### src/rtl/be_pkg.sv
// Shared types and helpers for the back-end load/store unit: instruction
// mnemonics, the LSU state encoding and memory-op classification.
package be_pkg;

  typedef enum logic [5:0] {
    LUI, AUIPC, JAL, JALR,
    BEQ, BNE, BLT, BGE, BLTU, BGEU,
    LB, LH, LW, LBU, LHU,
    SB, SH, SW,
    ADDI, SLTI, SLTIU, XORI, ORI, ANDI, SLLI, SRLI, SRAI,
    ADD, SUB, SLL, SLT, SLTU, XOR, SRL, SRA, OR, AND,
    FENCE, ECALL, EBREAK, INVALID
  } RV32I_INSTRUCTION_MNEMONIC_t;

  typedef enum logic [1:0] {
    ST_IDLE,
    ST_REQ,
    ST_WAIT_RSP,
    ST_DONE
  } lsu_state_t;

  localparam int LSU_TIMEOUT_W = 16;

  function automatic logic is_load(input RV32I_INSTRUCTION_MNEMONIC_t m);
    return (m == LB) || (m == LH) || (m == LW) || (m == LBU) || (m == LHU);
  endfunction

  function automatic logic is_mem_op(input RV32I_INSTRUCTION_MNEMONIC_t m);
    return is_load(m) || (m == SB) || (m == SH) || (m == SW);
  endfunction

endpackage

### src/rtl/rv32i_lsu_if.sv
// Request/grant/response data-memory bus between the LSU (master) and memory.
interface rv32i_lsu_if;
  logic        mem_req;
  logic        mem_we;
  logic [31:0] mem_addr;
  logic [3:0]  mem_be;
  logic [31:0] mem_wdata;
  logic        mem_gnt;
  logic        mem_rvalid;
  logic [31:0] mem_rdata;

  modport master (
    output mem_req, mem_we, mem_addr, mem_be, mem_wdata,
    input  mem_gnt, mem_rvalid, mem_rdata
  );

  modport slave (
    input  mem_req, mem_we, mem_addr, mem_be, mem_wdata,
    output mem_gnt, mem_rvalid, mem_rdata
  );
endinterface

### src/rtl/rv32i_lsu_align.sv
// Combinational lane logic: byte enables, store replication and alignment
// check for the issuing op, plus load extract/extend for the op in flight.
module rv32i_lsu_align
  import be_pkg::*;
(
  input  RV32I_INSTRUCTION_MNEMONIC_t mnemonic,
  input  logic [1:0]                  offset,
  input  logic [31:0]                 store_data,
  input  RV32I_INSTRUCTION_MNEMONIC_t rsp_mnemonic,
  input  logic [1:0]                  rsp_offset,
  input  logic [31:0]                 rdata,
  output logic [3:0]                  be,
  output logic [31:0]                 wdata,
  output logic                        misaligned,
  output logic [31:0]                 load_data
);

  logic [7:0]  lane_b;
  logic [15:0] lane_h;

  function automatic logic [31:0] sext8(input logic signed [7:0] b);
    logic signed [31:0] w;
    w = b;
    return w;
  endfunction

  function automatic logic [31:0] sext16(input logic signed [15:0] h);
    logic signed [31:0] w;
    w = h;
    return w;
  endfunction

  always_comb begin
    be         = 4'b0000;
    wdata      = store_data;
    misaligned = 1'b0;
    case (mnemonic)
      LB, LBU, SB: be = 4'b0001 << offset;
      LH, LHU, SH: begin
        be         = 4'b0011 << offset;
        misaligned = offset[0];
      end
      LW, SW: begin
        be         = 4'b1111;
        misaligned = |offset;
      end
      default: ;
    endcase
    case (mnemonic)
      SB:      wdata = {4{store_data[7:0]}};
      SH:      wdata = {2{store_data[15:0]}};
      default: wdata = store_data;
    endcase
  end

  // Response side works from the registered op/offset, not the live inputs
  always_comb begin
    lane_b    = rdata[{rsp_offset, 3'b000} +: 8];
    lane_h    = rdata[{rsp_offset[1], 4'b0000} +: 16];
    load_data = 32'h0;
    case (rsp_mnemonic)
      LB:      load_data = sext8(lane_b);
      LBU:     load_data = {24'h0, lane_b};
      LH:      load_data = sext16(lane_h);
      LHU:     load_data = {16'h0, lane_h};
      LW:      load_data = rdata;
      default: load_data = 32'h0;
    endcase
  end

endmodule

### src/rtl/rv32i_lsu.sv
// Load/store unit: freezes the core while one access runs over the
// request/grant/response bus, then returns the extended result and fault flags.
module rv32i_lsu
  import be_pkg::*;
#(
  parameter int unsigned TIMEOUT_CYCLES = 255
) (
  input  logic                        clk,
  input  logic                        rst,
  input  logic                        valid,
  input  RV32I_INSTRUCTION_MNEMONIC_t mnemonic,
  input  logic [31:0]                 addr,
  input  logic [31:0]                 store_data,
  output logic                        stall,
  output logic                        done,
  output logic [31:0]                 load_data,
  output logic                        misaligned,
  output logic                        bus_error,
  rv32i_lsu_if.master                 bus
);

  localparam logic [LSU_TIMEOUT_W-1:0] TO_LAST = LSU_TIMEOUT_W'(TIMEOUT_CYCLES - 1);

  lsu_state_t                  state;
  logic [LSU_TIMEOUT_W-1:0]    cnt;
  RV32I_INSTRUCTION_MNEMONIC_t rsp_mnemonic;
  logic [1:0]                  rsp_offset;
  logic                        mem_op;
  logic [3:0]                  be_c;
  logic [31:0]                 wdata_c;
  logic                        misaligned_c;
  logic [31:0]                 load_c;

  assign mem_op = valid && is_mem_op(mnemonic);
  assign stall  = mem_op && (state != ST_DONE);

  rv32i_lsu_align u_align (
    .mnemonic     (mnemonic),
    .offset       (addr[1:0]),
    .store_data   (store_data),
    .rsp_mnemonic (rsp_mnemonic),
    .rsp_offset   (rsp_offset),
    .rdata        (bus.mem_rdata),
    .be           (be_c),
    .wdata        (wdata_c),
    .misaligned   (misaligned_c),
    .load_data    (load_c)
  );

  always_ff @(posedge clk) begin
    if (rst) begin
      state         <= ST_IDLE;
      cnt           <= '0;
      rsp_mnemonic  <= LUI;
      rsp_offset    <= 2'b00;
      done          <= 1'b0;
      load_data     <= 32'h0;
      misaligned    <= 1'b0;
      bus_error     <= 1'b0;
      bus.mem_req   <= 1'b0;
      bus.mem_we    <= 1'b0;
      bus.mem_addr  <= 32'h0;
      bus.mem_be    <= 4'b0000;
      bus.mem_wdata <= 32'h0;
    end else begin
      case (state)
        ST_IDLE: begin
          if (mem_op) begin
            rsp_mnemonic <= mnemonic;
            rsp_offset   <= addr[1:0];
            if (misaligned_c) begin
              state      <= ST_DONE;
              done       <= 1'b1;
              misaligned <= 1'b1;
              load_data  <= 32'h0;
            end else begin
              state         <= ST_REQ;
              cnt           <= '0;
              bus.mem_req   <= 1'b1;
              bus.mem_we    <= !is_load(mnemonic);
              bus.mem_addr  <= {addr[31:2], 2'b00};
              bus.mem_be    <= be_c;
              bus.mem_wdata <= wdata_c;
            end
          end
        end
        ST_REQ: begin
          if (bus.mem_gnt) begin
            bus.mem_req <= 1'b0;
            if (!is_load(rsp_mnemonic)) begin
              state     <= ST_DONE;
              done      <= 1'b1;
              load_data <= 32'h0;
            end else if (bus.mem_rvalid) begin
              state     <= ST_DONE;
              done      <= 1'b1;
              load_data <= load_c;
            end else begin
              state <= ST_WAIT_RSP;
              cnt   <= '0;
            end
          end else if (cnt == TO_LAST) begin
            bus.mem_req <= 1'b0;
            state       <= ST_DONE;
            done        <= 1'b1;
            bus_error   <= 1'b1;
            load_data   <= 32'h0;
          end else begin
            cnt <= cnt + LSU_TIMEOUT_W'(1);
          end
        end
        ST_WAIT_RSP: begin
          if (bus.mem_rvalid) begin
            state     <= ST_DONE;
            done      <= 1'b1;
            load_data <= load_c;
          end else if (cnt == TO_LAST) begin
            state     <= ST_DONE;
            done      <= 1'b1;
            bus_error <= 1'b1;
            load_data <= 32'h0;
          end else begin
            cnt <= cnt + LSU_TIMEOUT_W'(1);
          end
        end
        ST_DONE: begin
          // Result is only presented for the single DONE cycle
          state      <= ST_IDLE;
          done       <= 1'b0;
          load_data  <= 32'h0;
          misaligned <= 1'b0;
          bus_error  <= 1'b0;
        end
        default: state <= ST_IDLE;
      endcase
    end
  end

endmodule

### src/flat_wrapper.sv
// flat-port wrapper written by rule: the top's interface ports become plain ports
module rv32i_lsu_flat import be_pkg::*;
#(
  parameter int unsigned TIMEOUT_CYCLES = 255
)
  (clk, rst, valid, mnemonic, addr, store_data, stall, done, load_data, misaligned, bus_error, bus_mem_req, bus_mem_we, bus_mem_addr, bus_mem_be, bus_mem_wdata, bus_mem_gnt, bus_mem_rvalid, bus_mem_rdata);
  rv32i_lsu_if bus_i ();
  input  logic clk;
  input  logic rst;
  input  logic valid;
  input  RV32I_INSTRUCTION_MNEMONIC_t mnemonic;
  input  logic [31:0] addr;
  input  logic [31:0] store_data;
  output logic stall;
  output logic done;
  output logic [31:0] load_data;
  output logic misaligned;
  output logic bus_error;
  output wire logic [$bits(bus_i.mem_req)-1:0] bus_mem_req;
  output wire logic [$bits(bus_i.mem_we)-1:0] bus_mem_we;
  output wire logic [$bits(bus_i.mem_addr)-1:0] bus_mem_addr;
  output wire logic [$bits(bus_i.mem_be)-1:0] bus_mem_be;
  output wire logic [$bits(bus_i.mem_wdata)-1:0] bus_mem_wdata;
  input wire logic [$bits(bus_i.mem_gnt)-1:0] bus_mem_gnt;
  input wire logic [$bits(bus_i.mem_rvalid)-1:0] bus_mem_rvalid;
  input wire logic [$bits(bus_i.mem_rdata)-1:0] bus_mem_rdata;
  assign bus_mem_req = bus_i.mem_req;
  assign bus_mem_we = bus_i.mem_we;
  assign bus_mem_addr = bus_i.mem_addr;
  assign bus_mem_be = bus_i.mem_be;
  assign bus_mem_wdata = bus_i.mem_wdata;
  assign bus_i.mem_gnt = bus_mem_gnt;
  assign bus_i.mem_rvalid = bus_mem_rvalid;
  assign bus_i.mem_rdata = bus_mem_rdata;
  rv32i_lsu #(.TIMEOUT_CYCLES(TIMEOUT_CYCLES)) u_core (.clk(clk), .rst(rst), .valid(valid), .mnemonic(mnemonic), .addr(addr), .store_data(store_data), .stall(stall), .done(done), .load_data(load_data), .misaligned(misaligned), .bus_error(bus_error), .bus(bus_i));
endmodule
### config.mk
export PLATFORM = ihp-sg13g2
export DESIGN_NAME = rv32i_lsu_flat
export DESIGN_NICKNAME = d
export VERILOG_FILES = /design/src/rtl/be_pkg.sv /design/src/rtl/rv32i_lsu_if.sv /design/src/rtl/rv32i_lsu_align.sv /design/src/rtl/rv32i_lsu.sv /design/src/flat_wrapper.sv
export SDC_FILE = /design/constraint.sdc
export NUM_CORES = 1
export LEC_CHECK = 0
export BUFFER_PORTS_ARGS = -buffer_cell sg13g2_buf_2
export CORE_ASPECT_RATIO = 1.1
export CORE_MARGIN = 24
export CORE_UTILIZATION = 55
export CTS_BUF_LIST = sg13g2_buf_8
export DETAILED_ROUTE_END_ITERATION = 12
export GPL_TIMING_DRIVEN = 0
export HOLD_SLACK_MARGIN = 0.06
export PLACE_DENSITY = 0.8
export RECOVER_POWER = 100
export SLEW_MARGIN = 40
export SYNTH_ARGS = -nofsm -noshare
export SYNTH_HDL_FRONTEND = slang
export SYNTH_HIERARCHICAL = 1
export SYNTH_SLANG_ARGS = --single-unit
export TNS_END_PERCENT = 50
### constraint.sdc
create_clock -name clk -period 2.15 [get_ports clk]
set_clock_uncertainty 0.2 [all_clocks]
set_input_delay 0.3225 -clock clk [delete_from_list [all_inputs] [get_ports clk]]
set_output_delay 0.3225 -clock clk [all_outputs]
set_load 0.03 [all_outputs]
==> reports/summary.json, run 1 <==
{
  "status": "finished, violations left",
  "failed_checks": "fanout limit",
  "cts-root-buf": "sg13g2_buf_8",
  "cts.path.max_buffers": 3,
  "hold_violations": 0,
  "gate_count_after_technology_mapping": 875,
  "detailedRoute.firstPassIterationCount": 4,
  "endpoint_kind": "flip-flop",
  "ys_top_cells_by_area": "sg13g2_dfrbpq_1 48%, sg13g2_nand2_1 12%, sg13g2_a21oi_1 7.4%",
  "viasPerCell": 5.651,
  "synth_seq_area_share": 0.4822,
  "post-route-drc-count": 0,
  "cp.arrival_ns": 2.06,
  "clock.fmax_mhz": 476.9,
  "die_x_um": 195.2,
  "flow.area_growth_from_synthesis_pct": 37.42,
  "global_route_wire_length_before_repair_um": 52950,
  "grt_start_max_net_pins": 17,
  "finalMaxSlewViolations": 0,
  "worst_skew_pair.late_latency_ns": 0.30,
  "drive_gt1_frac": 0.1527,
  "critical_path.max_fanout": 8,
  "antenna_cells_inserted": 0,
  "initial_utilization": 0.5621,
  "tap_cells": 0,
  "netlist.area_leader.share": 0.4822,
  "first_global_vias": 7451,
  "grt-busiest-layer": "Metal2",
  "track_usage": 0.1135,
  "worstPathRequired_ns": 2.12,
  "floorplan.rows": 42,
  "route.vias.total": 7663,
  "core_sq_um": 23320,
  "hold_class": "in2reg",
  "grt.overflow.total": 0,
  "place.port_buffers": 209,
  "setup_viol": 0,
  "final.setup.tns_ns": 0,
  "p_per_area_nw_per_um2": 348.2,
  "whs_ns": 0.07533,
  "clock_sink_count": 129,
  "wl_um": 35360,
  "mean_instance_size_in_the_synthesized_netlist_sq_um": 14.98,
  "vdd_drop_max_v": 0.01517,
  "fp.dieArea_sq_um": 40970,
  "die_h_um": 209.9,
  "finalCoreUtilization": 0.7724,
  "postSynth.topFlopCell": "sg13g2_dfrbpq_1",
  "route.detailed.wl_per_inst_um": 26.08,
  "timing.final.crit_share": 0.9754,
  "synth.ff_latch_count": 129,
  "maxSlewHeadroom": 0.7934,
  "drt_iter0_drc": 568,
  "antenna_found_initial": 0,
  "leakage_nw": 439.1,
  "synthMostInstantiatedCell": "sg13g2_nand2_1",
  "cts_tree": "built",
  "clock_tree.htree_level_count": 5,
  "drtAntennaViolNets": 0,
  "global_route.usage.metal4": 0.005030,
  "hpwlAfterDp_um": 27310,
  "synth.largest_area_cell": "sg13g2_dfrbpq_1",
  "final_area_sq_um": 18010,
  "timing_worst_slew_pin_value_ns": 0.5181,
  "gr-usage-metal2": 0.2969,
  "placed_area_sq_um": 16330,
  "timing_worst_setup_path_type": "in2reg",
  "startpoint_type": "primary input",
  "drv.max_cap_violation_count": 0,
  "num-nets-final": 1464,
  "grtUsagemetal3": 0.1671,
  "yosys_warnings": 5,
  "period_minus_slack_ns": 2.097,
  "grt_setup_unrepaired": "false",
  "cts.reportedPaths.clkPinSlew_ns": 0.02,
  "netlist_top_cells_count": "213 x sg13g2_nand2_1, 129 x sg13g2_dfrbpq_1, 107 x sg13g2_a21oi_1",
  "drv_fanout": 1,
  "io-pin-count": 213,
  "post_synth_instance_area_sq_um": 13110,
  "layout.filler_cells": 1097,
  "tritoncts.num_buffers": 49,
  "place.gp.congestion": 0.5889,
  "synth_cell_types": 38
}
-- critical path, stage by stage --
cell and delay (ns):
sg13g2_buf_2 0.06, sg13g2_buf_2 0.12, sg13g2_nor2_2 0.07, sg13g2_and4_1 0.13, sg13g2_or3_1 0.18, sg13g2_nand2_1 0.06
sg13g2_a21oi_2 0.09, sg13g2_inv_2 0.05, sg13g2_nand4_1 0.10, sg13g2_a21o_1 0.14, sg13g2_a221oi_1 0.16, sg13g2_buf_4 0.14
sg13g2_buf_8 0.08, sg13g2_buf_8 0.07, sg13g2_buf_4 0.10, sg13g2_nand3_1 0.09, sg13g2_a21oi_1 0.09
-- final cells by class --
cell class / count / area [sq um] / share of cell area
inverters: 71 / 390.1 / 0.02166
plain buffers: 60 / 653.2 / 0.03626
flip-flops and latches: 129 / 6320 / 0.3509
multi-input cells: 612 / 5744 / 0.3189
tie cells: 131 / 950.7 / 0.05279
repair buffers: 303 / 2792 / 0.1550
clock inverters: 1 / 5.443 / 0.0003022
clock buffers: 49 / 1156 / 0.06417
-- cell usage in the layout, fill, tap and decap left out, drive strengths merged, types with 28 or more instances in the layout --
cell,synthesis,routed
a21o,38,38
a21oi,109,109
buf,61,377
dfrbpq,129,129
dlygate4sd3,0,35
inv,71,72
mux2,29,29
nand2,213,213
nand3,28,28
o21ai,68,68
tiehi,1,129
-- state kept, by name, summed over array words and instances (netlist names) --
name	cells
u_core/bus_error	1
u_core/done	1
u_core/bus.mem_wdata	32
u_core/rsp_mnemonic	6
u_core/cnt	16
u_core/bus.mem_req	1
u_core/rsp_offset	2
u_core/bus.mem_we	1
u_core/bus.mem_be	4
u_core/misaligned	1
u_core/state	2
u_core/load_data	32
u_core/bus.mem_addr	30
-- worst paths after layout --
path                                                              to                            startpoint  slack (ns)  cells after the start
worst max register to register     u_core/load_data[15]$_SDFFE_PP0P_            u_core/cnt[1]$_SDFFE_PP0P_        0.24                      9
worst min register to register  u_core/bus.mem_wdata[9]$_SDFFE_PP0P_  u_core/bus.mem_wdata[9]$_SDFFE_PP0P_        0.09                      2
worst max-delay path                      u_core/cnt[8]$_SDFFE_PP0P_                           mnemonic[2]        0.05                     17
worst min-delay path                      u_core/cnt[2]$_SDFFE_PP0P_                                   rst        0.08                      3
-- layer usage --
layer / vias up / wire [um] / share of wire
Metal1: 3860 / - / -
Metal5: - / 41 / 0.0012
Metal3: 301 / 15020 / 0.42
Metal4: 5 / 2026 / 0.057
Metal2: 3497 / 18270 / 0.52
-- logic make-up (layout without fill, tap and decap cells) --
kind of cell	count (synthesis)	in the layout	synth area share
simple gates	348	348	0.2158
compound gates	232	232	0.1754
buf+inv	132	484	0.08029
flops	129	129	0.4822
mux	30	30	0.04305
other cells	2	131	0.001107
xor+xnor	2	2	0.002215
-- power breakdown --
part	total, mW	switching, mW	internal (mW)
combinational	0.473	0.264	0.209
sequential	3.32	0.0128	3.30
clock	2.48	0.819	1.66
-- timing repair --
item                                    in CTS  in global routing
endpoints found under the hold margin       35                  0
setup buffers                                5                  0
hold buffers                                35                  0
cloned                                       0                  0
pin swaps                                    3                  3
endpoints found under the setup margin      70                 57
gates resized for setup                     17                 16
-- through the flow --
step / std cells / total power [mW] / worst slack (ns)
3_3_place_gp: 1213 / 3.729 / -0.2822
6_report: 1356 / 6.272 / 0.05296
2_1_floorplan: 1004 / 3.575 / 0.2209
4_1_cts: 1357 / 6.278 / 0.006229
3_5_place_dp: 1267 / 3.757 / -0.7366
5_1_grt: 1356 / 6.445 / 0.001895
(Power assumes the default switching activity.)
==> inputs of run 2 (changes only) <==
--- a/config.mk
+++ b/config.mk
@@ -8,12 +8,12 @@
 export BUFFER_PORTS_ARGS = -buffer_cell sg13g2_buf_2
 export CORE_ASPECT_RATIO = 1.1
 export CORE_MARGIN = 24
-export CORE_UTILIZATION = 55
+export CORE_UTILIZATION = 56
 export CTS_BUF_LIST = sg13g2_buf_8
 export DETAILED_ROUTE_END_ITERATION = 12
 export GPL_TIMING_DRIVEN = 0
 export HOLD_SLACK_MARGIN = 0.06
-export PLACE_DENSITY = 0.8
+export PLACE_DENSITY = 0.81
 export RECOVER_POWER = 100
 export SLEW_MARGIN = 40
 export SYNTH_ARGS = -nofsm -noshare
==> constraint.sdc (replaced) <==
create_clock -name clk -period 2.7 [get_ports clk]
set_clock_uncertainty 0.2 [all_clocks]
set_input_delay 0.405 -clock clk [delete_from_list [all_inputs] [get_ports clk]]
set_output_delay 0.405 -clock clk [all_outputs]
set_load 0.03 [all_outputs]
==> run 2 against run 1 <==
Effect of this change: the flow still finishes with violations (fanout limit); largest cell class unchanged; non-clock buffer count fell by 19; critical path depth fell by 1; first-iteration DRC count grew 22%; flip-flop and latch count unchanged; largest power group unchanged.
==> reports/summary.json, run 2 (same netlist as run 1, synthesis figures left out) <==
{
  "global_route_wire_length_before_repair": {"value": 50930, "unit": "um", "change": "-3.8%"},
  "drv.max_cap_violation_count": {"value": 0, "change": "unchanged"},
  "grt_start_max_net_pins": {"value": 17, "change": "unchanged"},
  "top_regs": "u_core/bus.mem_wdata: 32 flops, u_core/load_data: 32 flops, u_core/bus.mem_addr: 30 flops",
  "fin_total_pwr": {"value": 4.953, "unit": "mW", "change": "-21%"},
  "wl": {"value": 34680, "unit": "um", "change": "-1.9%"},
  "drv_fanout": {"value": 1, "change": "unchanged"},
  "p_per_area": {"value": 282.9, "unit": "nW/um^2", "change": "-19%"},
  "final_area": {"value": 17500, "unit": "sq um", "change": "-2.8%"},
  "route.vias.total": {"value": 7590, "change": "-0.95%"},
  "num-nets-final": {"value": 1445, "change": "-1.3%"},
  "antenna_found_initial": {"value": 0, "change": "unchanged"},
  "placed_area": {"value": 16330, "unit": "sq um", "change": "unchanged"},
  "antenna_cells_inserted": {"value": 0, "change": "unchanged"},
  "r2r_setup_slack": {"value": 0.43, "unit": "ns", "change": "+0.19 ns"},
  "path_delay_family": "buffers and inverters",
  "fp.dieArea": {"value": 40410, "unit": "sq um", "change": "-1.4%"},
  "drtAntennaViolNets": {"value": 0, "change": "unchanged"},
  "worstRegToRegCells": {"value": 12, "change": "+3"},
  "track_usage": {"value": 0.1125, "change": "-0.0009654"},
  "initial_utilization": {"value": 0.5815, "change": "+0.01941"},
  "endpoint_kind": "flip-flop",
  "hold_violations": {"value": 0, "change": "unchanged"},
  "leakage": {"value": 406.4, "unit": "nW", "change": "-7.5%"},
  "cts.reportedPaths.clkPinSlew": {"value": 0.02, "unit": "ns", "change": "about the same"},
  "route.detailed.wl_per_inst": {"value": 25.94, "unit": "um", "change": "-0.52%"},
  "whs": {"value": 0.08034, "unit": "ns", "change": "+0.005012 ns"},
  "mostFrequentLayoutCells": "213 x sg13g2_nand2_1, 201 x sg13g2_buf_1, 129 x sg13g2_dfrbpq_1, 129 x sg13g2_tiehi, 115 x sg13g2_buf_2",
  "clock.fmax_mhz": 385.1,
  "grt.overflow.total": {"value": 0, "change": "unchanged"},
  "clock_sink_count": {"value": 129, "change": "unchanged"},
  "worstPathBufferInverterCount": {"value": 9, "change": "+2"},
  "setup_viol": {"value": 0, "change": "unchanged"},
  "die_x": {"value": 193.9, "unit": "um", "change": "-0.68%"},
  "maxSlewHeadroom": {"value": 0.7972, "change": "+0.003846"},
  "crit-reg2reg-launch": "u_core/state[1]$_SDFFE_PP0P_",
  "worst_path_most_repeated_cell": "sg13g2_buf_1",
  "vdd_drop_max": {"value": 0.007366, "unit": "V", "change": "-51%"},
  "holdCritStartpoint": "addr[31]",
  "drt_iter0_drc": {"value": 695, "change": "+22%"},
  "place.gp.congestion": {"value": 0.5709, "change": "-3.1%"},
  "cpMaxStageDelayCell": "sg13g2_and4_1",
  "instances_no_fill": {"value": 1337, "change": "-1.4%"},
  "period_minus_slack_ns": 2.596,
  "clock_tree.htree_level_count": {"value": 5, "change": "unchanged"},
  "first_global_vias": {"value": 7401, "change": "-0.67%"},
  "critical_path.reg2reg.endpoint": "u_core/bus.mem_addr[25]$_SDFFE_PP0P_",
  "route.metal4.wl": {"value": 1789, "unit": "um", "change": "-12%"},
  "status": "finished, violations left",
  "metal3RoutedLength": {"value": 14890, "unit": "um", "change": "-0.87%"},
  "hold_class": "in2reg",
  "place.port_buffers": {"value": 209, "change": "unchanged"},
  "cp.arrival": {"value": 2.56, "unit": "ns", "change": "+0.50 ns"},
  "critical_path.max_fanout": {"value": 8, "change": "unchanged"},
  "tritoncts.num_buffers": {"value": 49, "change": "unchanged"},
  "fin_ws": {"value": 0.1035, "unit": "ns", "change": "+0.05056 ns"},
  "timing_worst_setup_path_type": "in2reg",
  "finalMaxSlewViolations": {"value": 0, "change": "unchanged"},
  "flow.area_growth_from_synthesis_pct": 33.54,
  "cts_setup_buffers": {"value": 0, "change": "-5"},
  "viasPerCell": {"value": 5.677, "change": "+0.45%"},
  "hold-path-cell-count": {"value": 3, "change": "unchanged"},
  "cts.path.max_buffers": {"value": 3, "change": "unchanged"},
  "die_h": {"value": 208.5, "unit": "um", "change": "-0.69%"},
  "timing.final.crit_share": 0.9617,
  "drive_gt1_frac": {"value": 0.1354, "change": "-0.01728"},
  "worstPathRequired": {"value": 2.66, "unit": "ns", "change": "+0.54 ns"},
  "post-route-drc-count": {"value": 0, "change": "unchanged"},
  "critical_path_cell_sequence": "buf_2 > buf_1 > inv_1 > and4_1 > or3_1 > nand2_1 > a21oi_1 > inv_1 > nand3_1 > buf_1 > buf_1 > buf_1 > buf_1 > buf_1 > nand2_1 > a21oi_1",
  "finalCoreUtilization": {"value": 0.7765, "change": "+0.004135"},
  "tap_cells": {"value": 0, "change": "unchanged"},
  "hpwlAfterDp": {"value": 27470, "unit": "um", "change": "+0.61%"},
  "core": {"value": 22540, "unit": "sq um", "change": "-3.3%"},
  "cts_tree": "built",
  "final_common_cell": "sg13g2_nand2_1",
  "placed_cells": {"value": 1267, "change": "unchanged"},
  "detailedRoute.firstPassIterationCount": {"value": 5, "change": "+1"},
  "crit_path_max_incr_delay": {"value": 0.25, "unit": "ns", "change": "+0.07 ns"},
  "metal2Wirelength": {"value": 18010, "unit": "um", "change": "-1.5%"},
  "final.setup.tns": {"value": 0, "unit": "ns", "change": "unchanged"},
  "min_delay_worst_endpoint": "u_core/bus.mem_addr[31]$_SDFFE_PP0P_",
  "floorplan.rows": {"value": 41, "change": "-2.4%"},
  "timing_worst_slew_pin_value": {"value": 0.5085, "unit": "ns", "change": "-0.009644 ns"},
  "placement.setup.worst_slack": {"value": -0.2043, "unit": "ns", "change": "+0.5323 ns"},
  "failed_checks": "fanout limit",
  "io-pin-count": {"value": 213, "change": "unchanged"},
  "startpoint_type": "primary input",
  "cts-root-buf": "sg13g2_buf_8",
  "worst_skew_pair.late_latency": {"value": 0.30, "unit": "ns", "change": "about the same"}
}
run 2: changes by cell type in the layout (fill, tap and decap cells not counted), sizes merged:
cell         previous run  this run
buf                   377       373
dlygate4sd3            35        20
run 2: area by class of cell:
cell class                 instances  area, sq um
clock inverter                     1        5.443
inverter                          71        386.5
timing repair buffer             283         2426
multi-input combinational        612         5714
fill                            1076         5037
clock buffer                      49         1156
buffer                            61        546.1
tie                              131        950.7
sequential                       129         6320
run 2: where the power goes:
group | internal (mW) | switching [mW]
clock | 1.33 | 0.652
sequential | 2.63 | 0.0104
combinational | 0.132 | 0.202
total | 4.09 | 0.865
run 2: worst reg2reg max path, stage delays in order (launching register included):
cell and delay (ns):
sg13g2_dfrbpq_1 0.16, sg13g2_buf_2 0.08, sg13g2_buf_1 0.14, sg13g2_nor2_1 0.21, sg13g2_inv_1 0.11, sg13g2_nor3_1 0.10
sg13g2_buf_1 0.18, sg13g2_buf_2 0.14, sg13g2_buf_1 0.21, sg13g2_buf_2 0.15, sg13g2_buf_1 0.19, sg13g2_nand2_1 0.13
sg13g2_a21oi_1 0.12
run 2: worst max-delay path by stage:
stage / from / endpoint / slack (ns) / cells past startpoint
after floorplan: mnemonic[4] / u_core/cnt[9]$_SDFFE_PP0P_ / 0.69 / 13
after global placement: mnemonic[4] / u_core/bus.mem_addr[23]$_SDFFE_PP0P_ / 0.16 / 13
after detailed placement: mnemonic[1] / u_core/cnt[12]$_SDFFE_PP0P_ / -0.20 / 17
after CTS: mnemonic[1] / u_core/cnt[12]$_SDFFE_PP0P_ / 0.11 / 17
after global routing: mnemonic[1] / u_core/bus.mem_addr[25]$_SDFFE_PP0P_ / -0.02 / 16
final: mnemonic[1] / u_core/bus.mem_addr[25]$_SDFFE_PP0P_ / 0.10 / 16
run 2: timing repair:
action,4_1_cts,5_1_grt
hold buffers,9,11
hold endpoints to repair,9,11
gates resized for setup,0,1
endpoints found under the setup margin,0,12
run 2: metal layers:
metal,vias to the layer above,track usage,share of wire
Metal2,3460,0.2923,0.52
Metal5,-,0,0
Metal3,303,0.1695,0.43
Metal1,3827,-,-
Metal4,0,0.002117,0.052
==> inputs of run 3 (changes only) <==
--- a/config.mk
+++ b/config.mk
@@ -18,6 +18,5 @@
 export SLEW_MARGIN = 40
 export SYNTH_ARGS = -nofsm -noshare
 export SYNTH_HDL_FRONTEND = slang
-export SYNTH_HIERARCHICAL = 1
 export SYNTH_SLANG_ARGS = --single-unit
 export TNS_END_PERCENT = 50
==> run 3 against run 2 <==
Effect of this change: the run still ends with fanout limit unresolved; cell count fell by 6.1%; die area decreased by 0.56%; first-iteration DRC count down 41%; core utilization fell by 1.6 points; register-to-register slack lost 0.12 ns; clock power barely moved; critical path type unchanged; critical endpoint is now u_core.bus.mem_wdata[7]$_SDFFE_PP0P_; largest cell class unchanged.
==> reports/summary.json, run 3 <==
{
  "status": "finished, violations left",
  "failed_checks": "fanout limit",
  "route.vias.total": {"value": 7387, "change": "-2.7%"},
  "final_common_cell": "sg13g2_buf_1",
  "global_route_wire_length_before_repair": {"value": 52240, "unit": "um", "change": "+2.6%"},
  "clock.fmax": {"value": 404.3, "unit": "MHz", "change": "+5.0%"},
  "critical_path.max_fanout": {"value": 8, "change": "unchanged"},
  "layout.filler_cells": {"value": 1072, "change": "-0.37%"},
  "grt_start_max_net_pins": {"value": 17, "change": "unchanged"},
  "setup_viol": {"value": 0, "change": "unchanged"},
  "synth.ff_latch_count": {"value": 129, "change": "unchanged"},
  "hpwlAfterDp": {"value": 27920, "unit": "um", "change": "+1.6%"},
  "placement.setup.worst_slack": {"value": 0.04772, "unit": "ns", "change": "+0.2520 ns"},
  "startpoint_type": "primary input",
  "antenna_found_initial": {"value": 0, "change": "unchanged"},
  "critical_path_cell_sequence": "buf_8 > buf_1 > or2_1 > buf_1 > mux2_1 > nand4_1 > buf_4 > buf_1 > a21oi_2 > buf_8 > buf_1 > buf_1 > buf_1 > nand2_1 > a21oi_1",
  "antenna_cells_inserted": {"value": 0, "change": "unchanged"},
  "placed_area": {"value": 16170, "unit": "sq um", "change": "-0.99%"},
  "first_global_vias": {"value": 7537, "change": "+1.8%"},
  "crit-reg2reg-launch": "u_core.state[1]$_SDFFE_PP0P_",
  "synthMostInstantiatedCell": "sg13g2_nand2_1",
  "io-pin-count": {"value": 213, "change": "unchanged"},
  "r2r_setup_slack": {"value": 0.31, "unit": "ns", "change": "-0.12 ns"},
  "viasPerCell": {"value": 5.886, "change": "+3.7%"},
  "metal3RoutedLength": {"value": 16000, "unit": "um", "change": "+7.5%"},
  "cts_tree": "built",
  "final_area": {"value": 17080, "unit": "sq um", "change": "-2.4%"},
  "timing.final.crit_share": {"value": 0.9161, "change": "-0.04555"},
  "yosys_warnings": {"value": 1, "change": "-4"},
  "drtAntennaViolNets": {"value": 0, "change": "unchanged"},
  "fp.dieArea": {"value": 40190, "unit": "sq um", "change": "-0.56%"},
  "min_delay_worst_endpoint": "u_core.bus.mem_addr[31]$_SDFFE_PP0P_",
  "core": {"value": 22470, "unit": "sq um", "change": "-0.33%"},
  "place.gp.congestion": {"value": 0.5829, "change": "+2.1%"},
  "worstRegToRegCells": {"value": 13, "change": "+1"},
  "path_delay_family": "buffers and inverters",
  "detailedRoute.firstPassIterationCount": {"value": 5, "change": "unchanged"},
  "cts-root-buf": "sg13g2_buf_8",
  "cts_setup_buffers": {"value": 0, "change": "unchanged"},
  "cts.path.max_buffers": {"value": 3, "change": "unchanged"},
  "fin_ws": {"value": 0.2265, "unit": "ns", "change": "+0.1230 ns"},
  "finalMaxSlewViolations": {"value": 0, "change": "unchanged"},
  "vdd_drop_max": {"value": 0.007067, "unit": "V", "change": "-4.1%"},
  "place.port_buffers": {"value": 205, "change": "-1.9%"},
  "post-route-drc-count": {"value": 0, "change": "unchanged"},
  "grt_setup_unrepaired": "false",
  "netlist_top_cells_count": "130 x sg13g2_nand2_1, 129 x sg13g2_dfrbpq_1, 112 x sg13g2_a21oi_1",
  "leakage": {"value": 430.9, "unit": "nW", "change": "+6.0%"},
  "drv.max_cap_violation_count": {"value": 0, "change": "unchanged"},
  "timing_worst_setup_path_type": "in2reg",
  "flow.area_growth_from_synthesis_pct": 31.25,
  "holdCritStartpoint": "addr[31]",
  "crit_path_max_incr_delay": {"value": 0.21, "unit": "ns", "change": "-0.04 ns"},
  "initial_utilization": {"value": 0.5791, "change": "-0.002355"},
  "critical_path.reg2reg.endpoint": "u_core.bus.mem_wdata[7]$_SDFFE_PP0P_",
  "synth_seq_area_share": {"value": 0.4857, "change": "+0.003572"},
  "maxSlewHeadroom": {"value": 0.8073, "change": "+0.01012"},
  "final.setup.tns": {"value": 0, "unit": "ns", "change": "unchanged"},
  "cpMaxStageDelayCell": "sg13g2_buf_1",
  "hold-path-cell-count": {"value": 3, "change": "unchanged"},
  "hold_violations": {"value": 0, "change": "unchanged"},
  "worst_skew_pair.late_latency": {"value": 0.30, "unit": "ns", "change": "about the same"},
  "grt.overflow.total": {"value": 0, "change": "unchanged"},
  "worst_path_most_repeated_cell": "sg13g2_buf_1",
  "timing_worst_slew_pin_value": {"value": 0.4831, "unit": "ns", "change": "-0.02537 ns"},
  "clock_tree.htree_level_count": {"value": 5, "change": "unchanged"},
  "worstPathRequired": {"value": 2.67, "unit": "ns", "change": "about the same"},
  "route.metal4.wl": {"value": 1568, "unit": "um", "change": "-12%"},
  "ys_top_cells_by_area": "sg13g2_dfrbpq_1 49%, sg13g2_a21oi_1 7.8%, sg13g2_nand2_1 7.3%",
  "num-nets-final": {"value": 1363, "change": "-5.7%"},
  "synth.largest_area_cell": "sg13g2_dfrbpq_1",
  "mostFrequentLayoutCells": "200 x sg13g2_buf_1, 131 x sg13g2_nand2_1, 129 x sg13g2_dfrbpq_1, 129 x sg13g2_tiehi, 115 x sg13g2_buf_2",
  "route.detailed.wl_per_inst": {"value": 27.66, "unit": "um", "change": "+6.6%"},
  "clock_sink_count": {"value": 129, "change": "unchanged"},
  "track_usage": {"value": 0.1150, "change": "+0.002465"},
  "drt_iter0_drc": {"value": 408, "change": "-41%"},
  "worstPathBufferInverterCount": {"value": 9, "change": "unchanged"},
  "netlist.area_leader.share": {"value": 0.4857, "change": "+0.003572"},
  "drv_fanout": {"value": 1, "change": "unchanged"},
  "endpoint_kind": "flip-flop",
  "tritoncts.num_buffers": {"value": 49, "change": "unchanged"},
  "drive_gt1_frac": {"value": 0.1466, "change": "+0.01124"},
  "postSynth.topFlopCell": "sg13g2_dfrbpq_1",
  "period_minus_slack": {"value": 2.473, "unit": "ns", "change": "-0.1230 ns"},
  "die_h": {"value": 207.9, "unit": "um", "change": "-0.28%"},
  "cp.arrival": {"value": 2.44, "unit": "ns", "change": "-0.12 ns"},
  "mean_instance_size_in_the_synthesized_netlist": {"value": 15.93, "unit": "sq um", "change": "+6.3%"},
  "hold_class": "in2reg",
  "gate_count_after_technology_mapping": {"value": 817, "change": "-6.6%"},
  "die_x": {"value": 193.3, "unit": "um", "change": "-0.28%"},
  "top_regs": "u_core.bus.mem_wdata: 32 flops, u_core.load_data: 32 flops, u_core.bus.mem_addr: 30 flops",
  "synth_cell_types": {"value": 36, "change": "-5.3%"},
  "wl": {"value": 34720, "unit": "um", "change": "about the same"},
  "tap_cells": {"value": 0, "change": "unchanged"},
  "post_synth_instance_area": {"value": 13010, "unit": "sq um", "change": "-0.73%"},
  "metal2Wirelength": {"value": 17140, "unit": "um", "change": "-4.8%"},
  "p_per_area": {"value": 289.7, "unit": "nW/um^2", "change": "+2.4%"},
  "floorplan.rows": {"value": 41, "change": "unchanged"},
  "cts.reportedPaths.clkPinSlew": {"value": 0.02, "unit": "ns", "change": "about the same"}
}
[run 3: cell types whose count changed after synthesis, sizes merged, moves of 6 or more]
cell,previous run,this run
a22oi,13,19
o21ai,68,52
nor3,19,51
inv,71,31
buf,61,71
mux2,29,21
nand2,213,132
nor2,26,37
nand3,28,10
a221oi,4,31
[run 3: worst max-delay path by stage]
stage	from	endpoint	slack, ns	cells past startpoint
after floorplan	mnemonic[2]	u_core.bus.mem_be[2]$_SDFFE_PP0P_	0.87	11
after global placement	mnemonic[4]	u_core.bus.mem_be[2]$_SDFFE_PP0P_	0.71	10
after detailed placement	mnemonic[2]	u_core.bus.mem_addr[27]$_SDFFE_PP0P_	0.05	15
after CTS	mnemonic[2]	u_core.bus.mem_addr[27]$_SDFFE_PP0P_	0.37	15
after global routing	mnemonic[2]	u_core.bus.mem_addr[28]$_SDFFE_PP0P_	0.11	15
final	mnemonic[2]	u_core.bus.mem_wdata[7]$_SDFFE_PP0P_	0.23	15
[run 3: timing repair]
action                                 CTS  global route
endpoints found under the hold margin    2             2
resized for setup                        0             0
hold buffers                             2             2
[run 3: per-stage QoR]
stage	std cells	utilization	power [mW]	hold slack, ns
global placement	1151	0.7036	3.001	0.07063
CTS	1253	0.7729	4.963	0.06057
floorplan	946	-	2.872	0.08443
global route	1255	0.7601	5.071	0.06002
finish	1255	0.7601	4.947	0.08184
detailed placement	1201	0.7198	3.023	0.07950
[run 3: worst min-delay path, delay by kind of cell]
| kind | cells | cell delay, ns |
|---|---|---|
| compound gates | 1 | 0.04 |
| buf+inv | 1 | 0.06 |
| simple gates | 1 | 0.03 |
[run 3: where the power goes]
part	switching, mW	total (mW)	internal [mW]
sequential	0.0125	2.65	2.64
combinational	0.221	0.346	0.125
clock	0.626	1.95	1.32
[run 3: cells by family after synthesis]
| kind of cell | synth area share |
|---|---|
| AND/OR/NAND/NOR | 0.2012 |
| AO/OA/AOI/OAI | 0.2059 |
| flip-flops | 0.4857 |
| buffers and inverters | 0.07266 |
| multiplexers | 0.03221 |
| other | 0.001116 |
| XOR/XNOR | 0.001116 |
[run 3: layout make-up]
class	instances	area, sq um	share of cell area
Clock inverter	1	5.443	0.0003187
Tie cell	131	950.7	0.05567
Clock buffer	49	1156	0.06768
Buffer	71	656.8	0.03846
Multi-Input combinational cell	584	5721	0.3350
Sequential cell	129	6320	0.3701
Inverter	31	168.7	0.009881
Timing Repair Buffer	259	2099	0.1229
[run 3: layer usage]
metal / GRT usage / up-vias / part of all wire
Metal3: 0.1863 / 271 / 0.46
Metal2: 0.2830 / 3394 / 0.49
Metal4: 0.0008940 / 2 / 0.045
Metal1: - / 3720 / -
Metal5: 0 / - / 0.00017
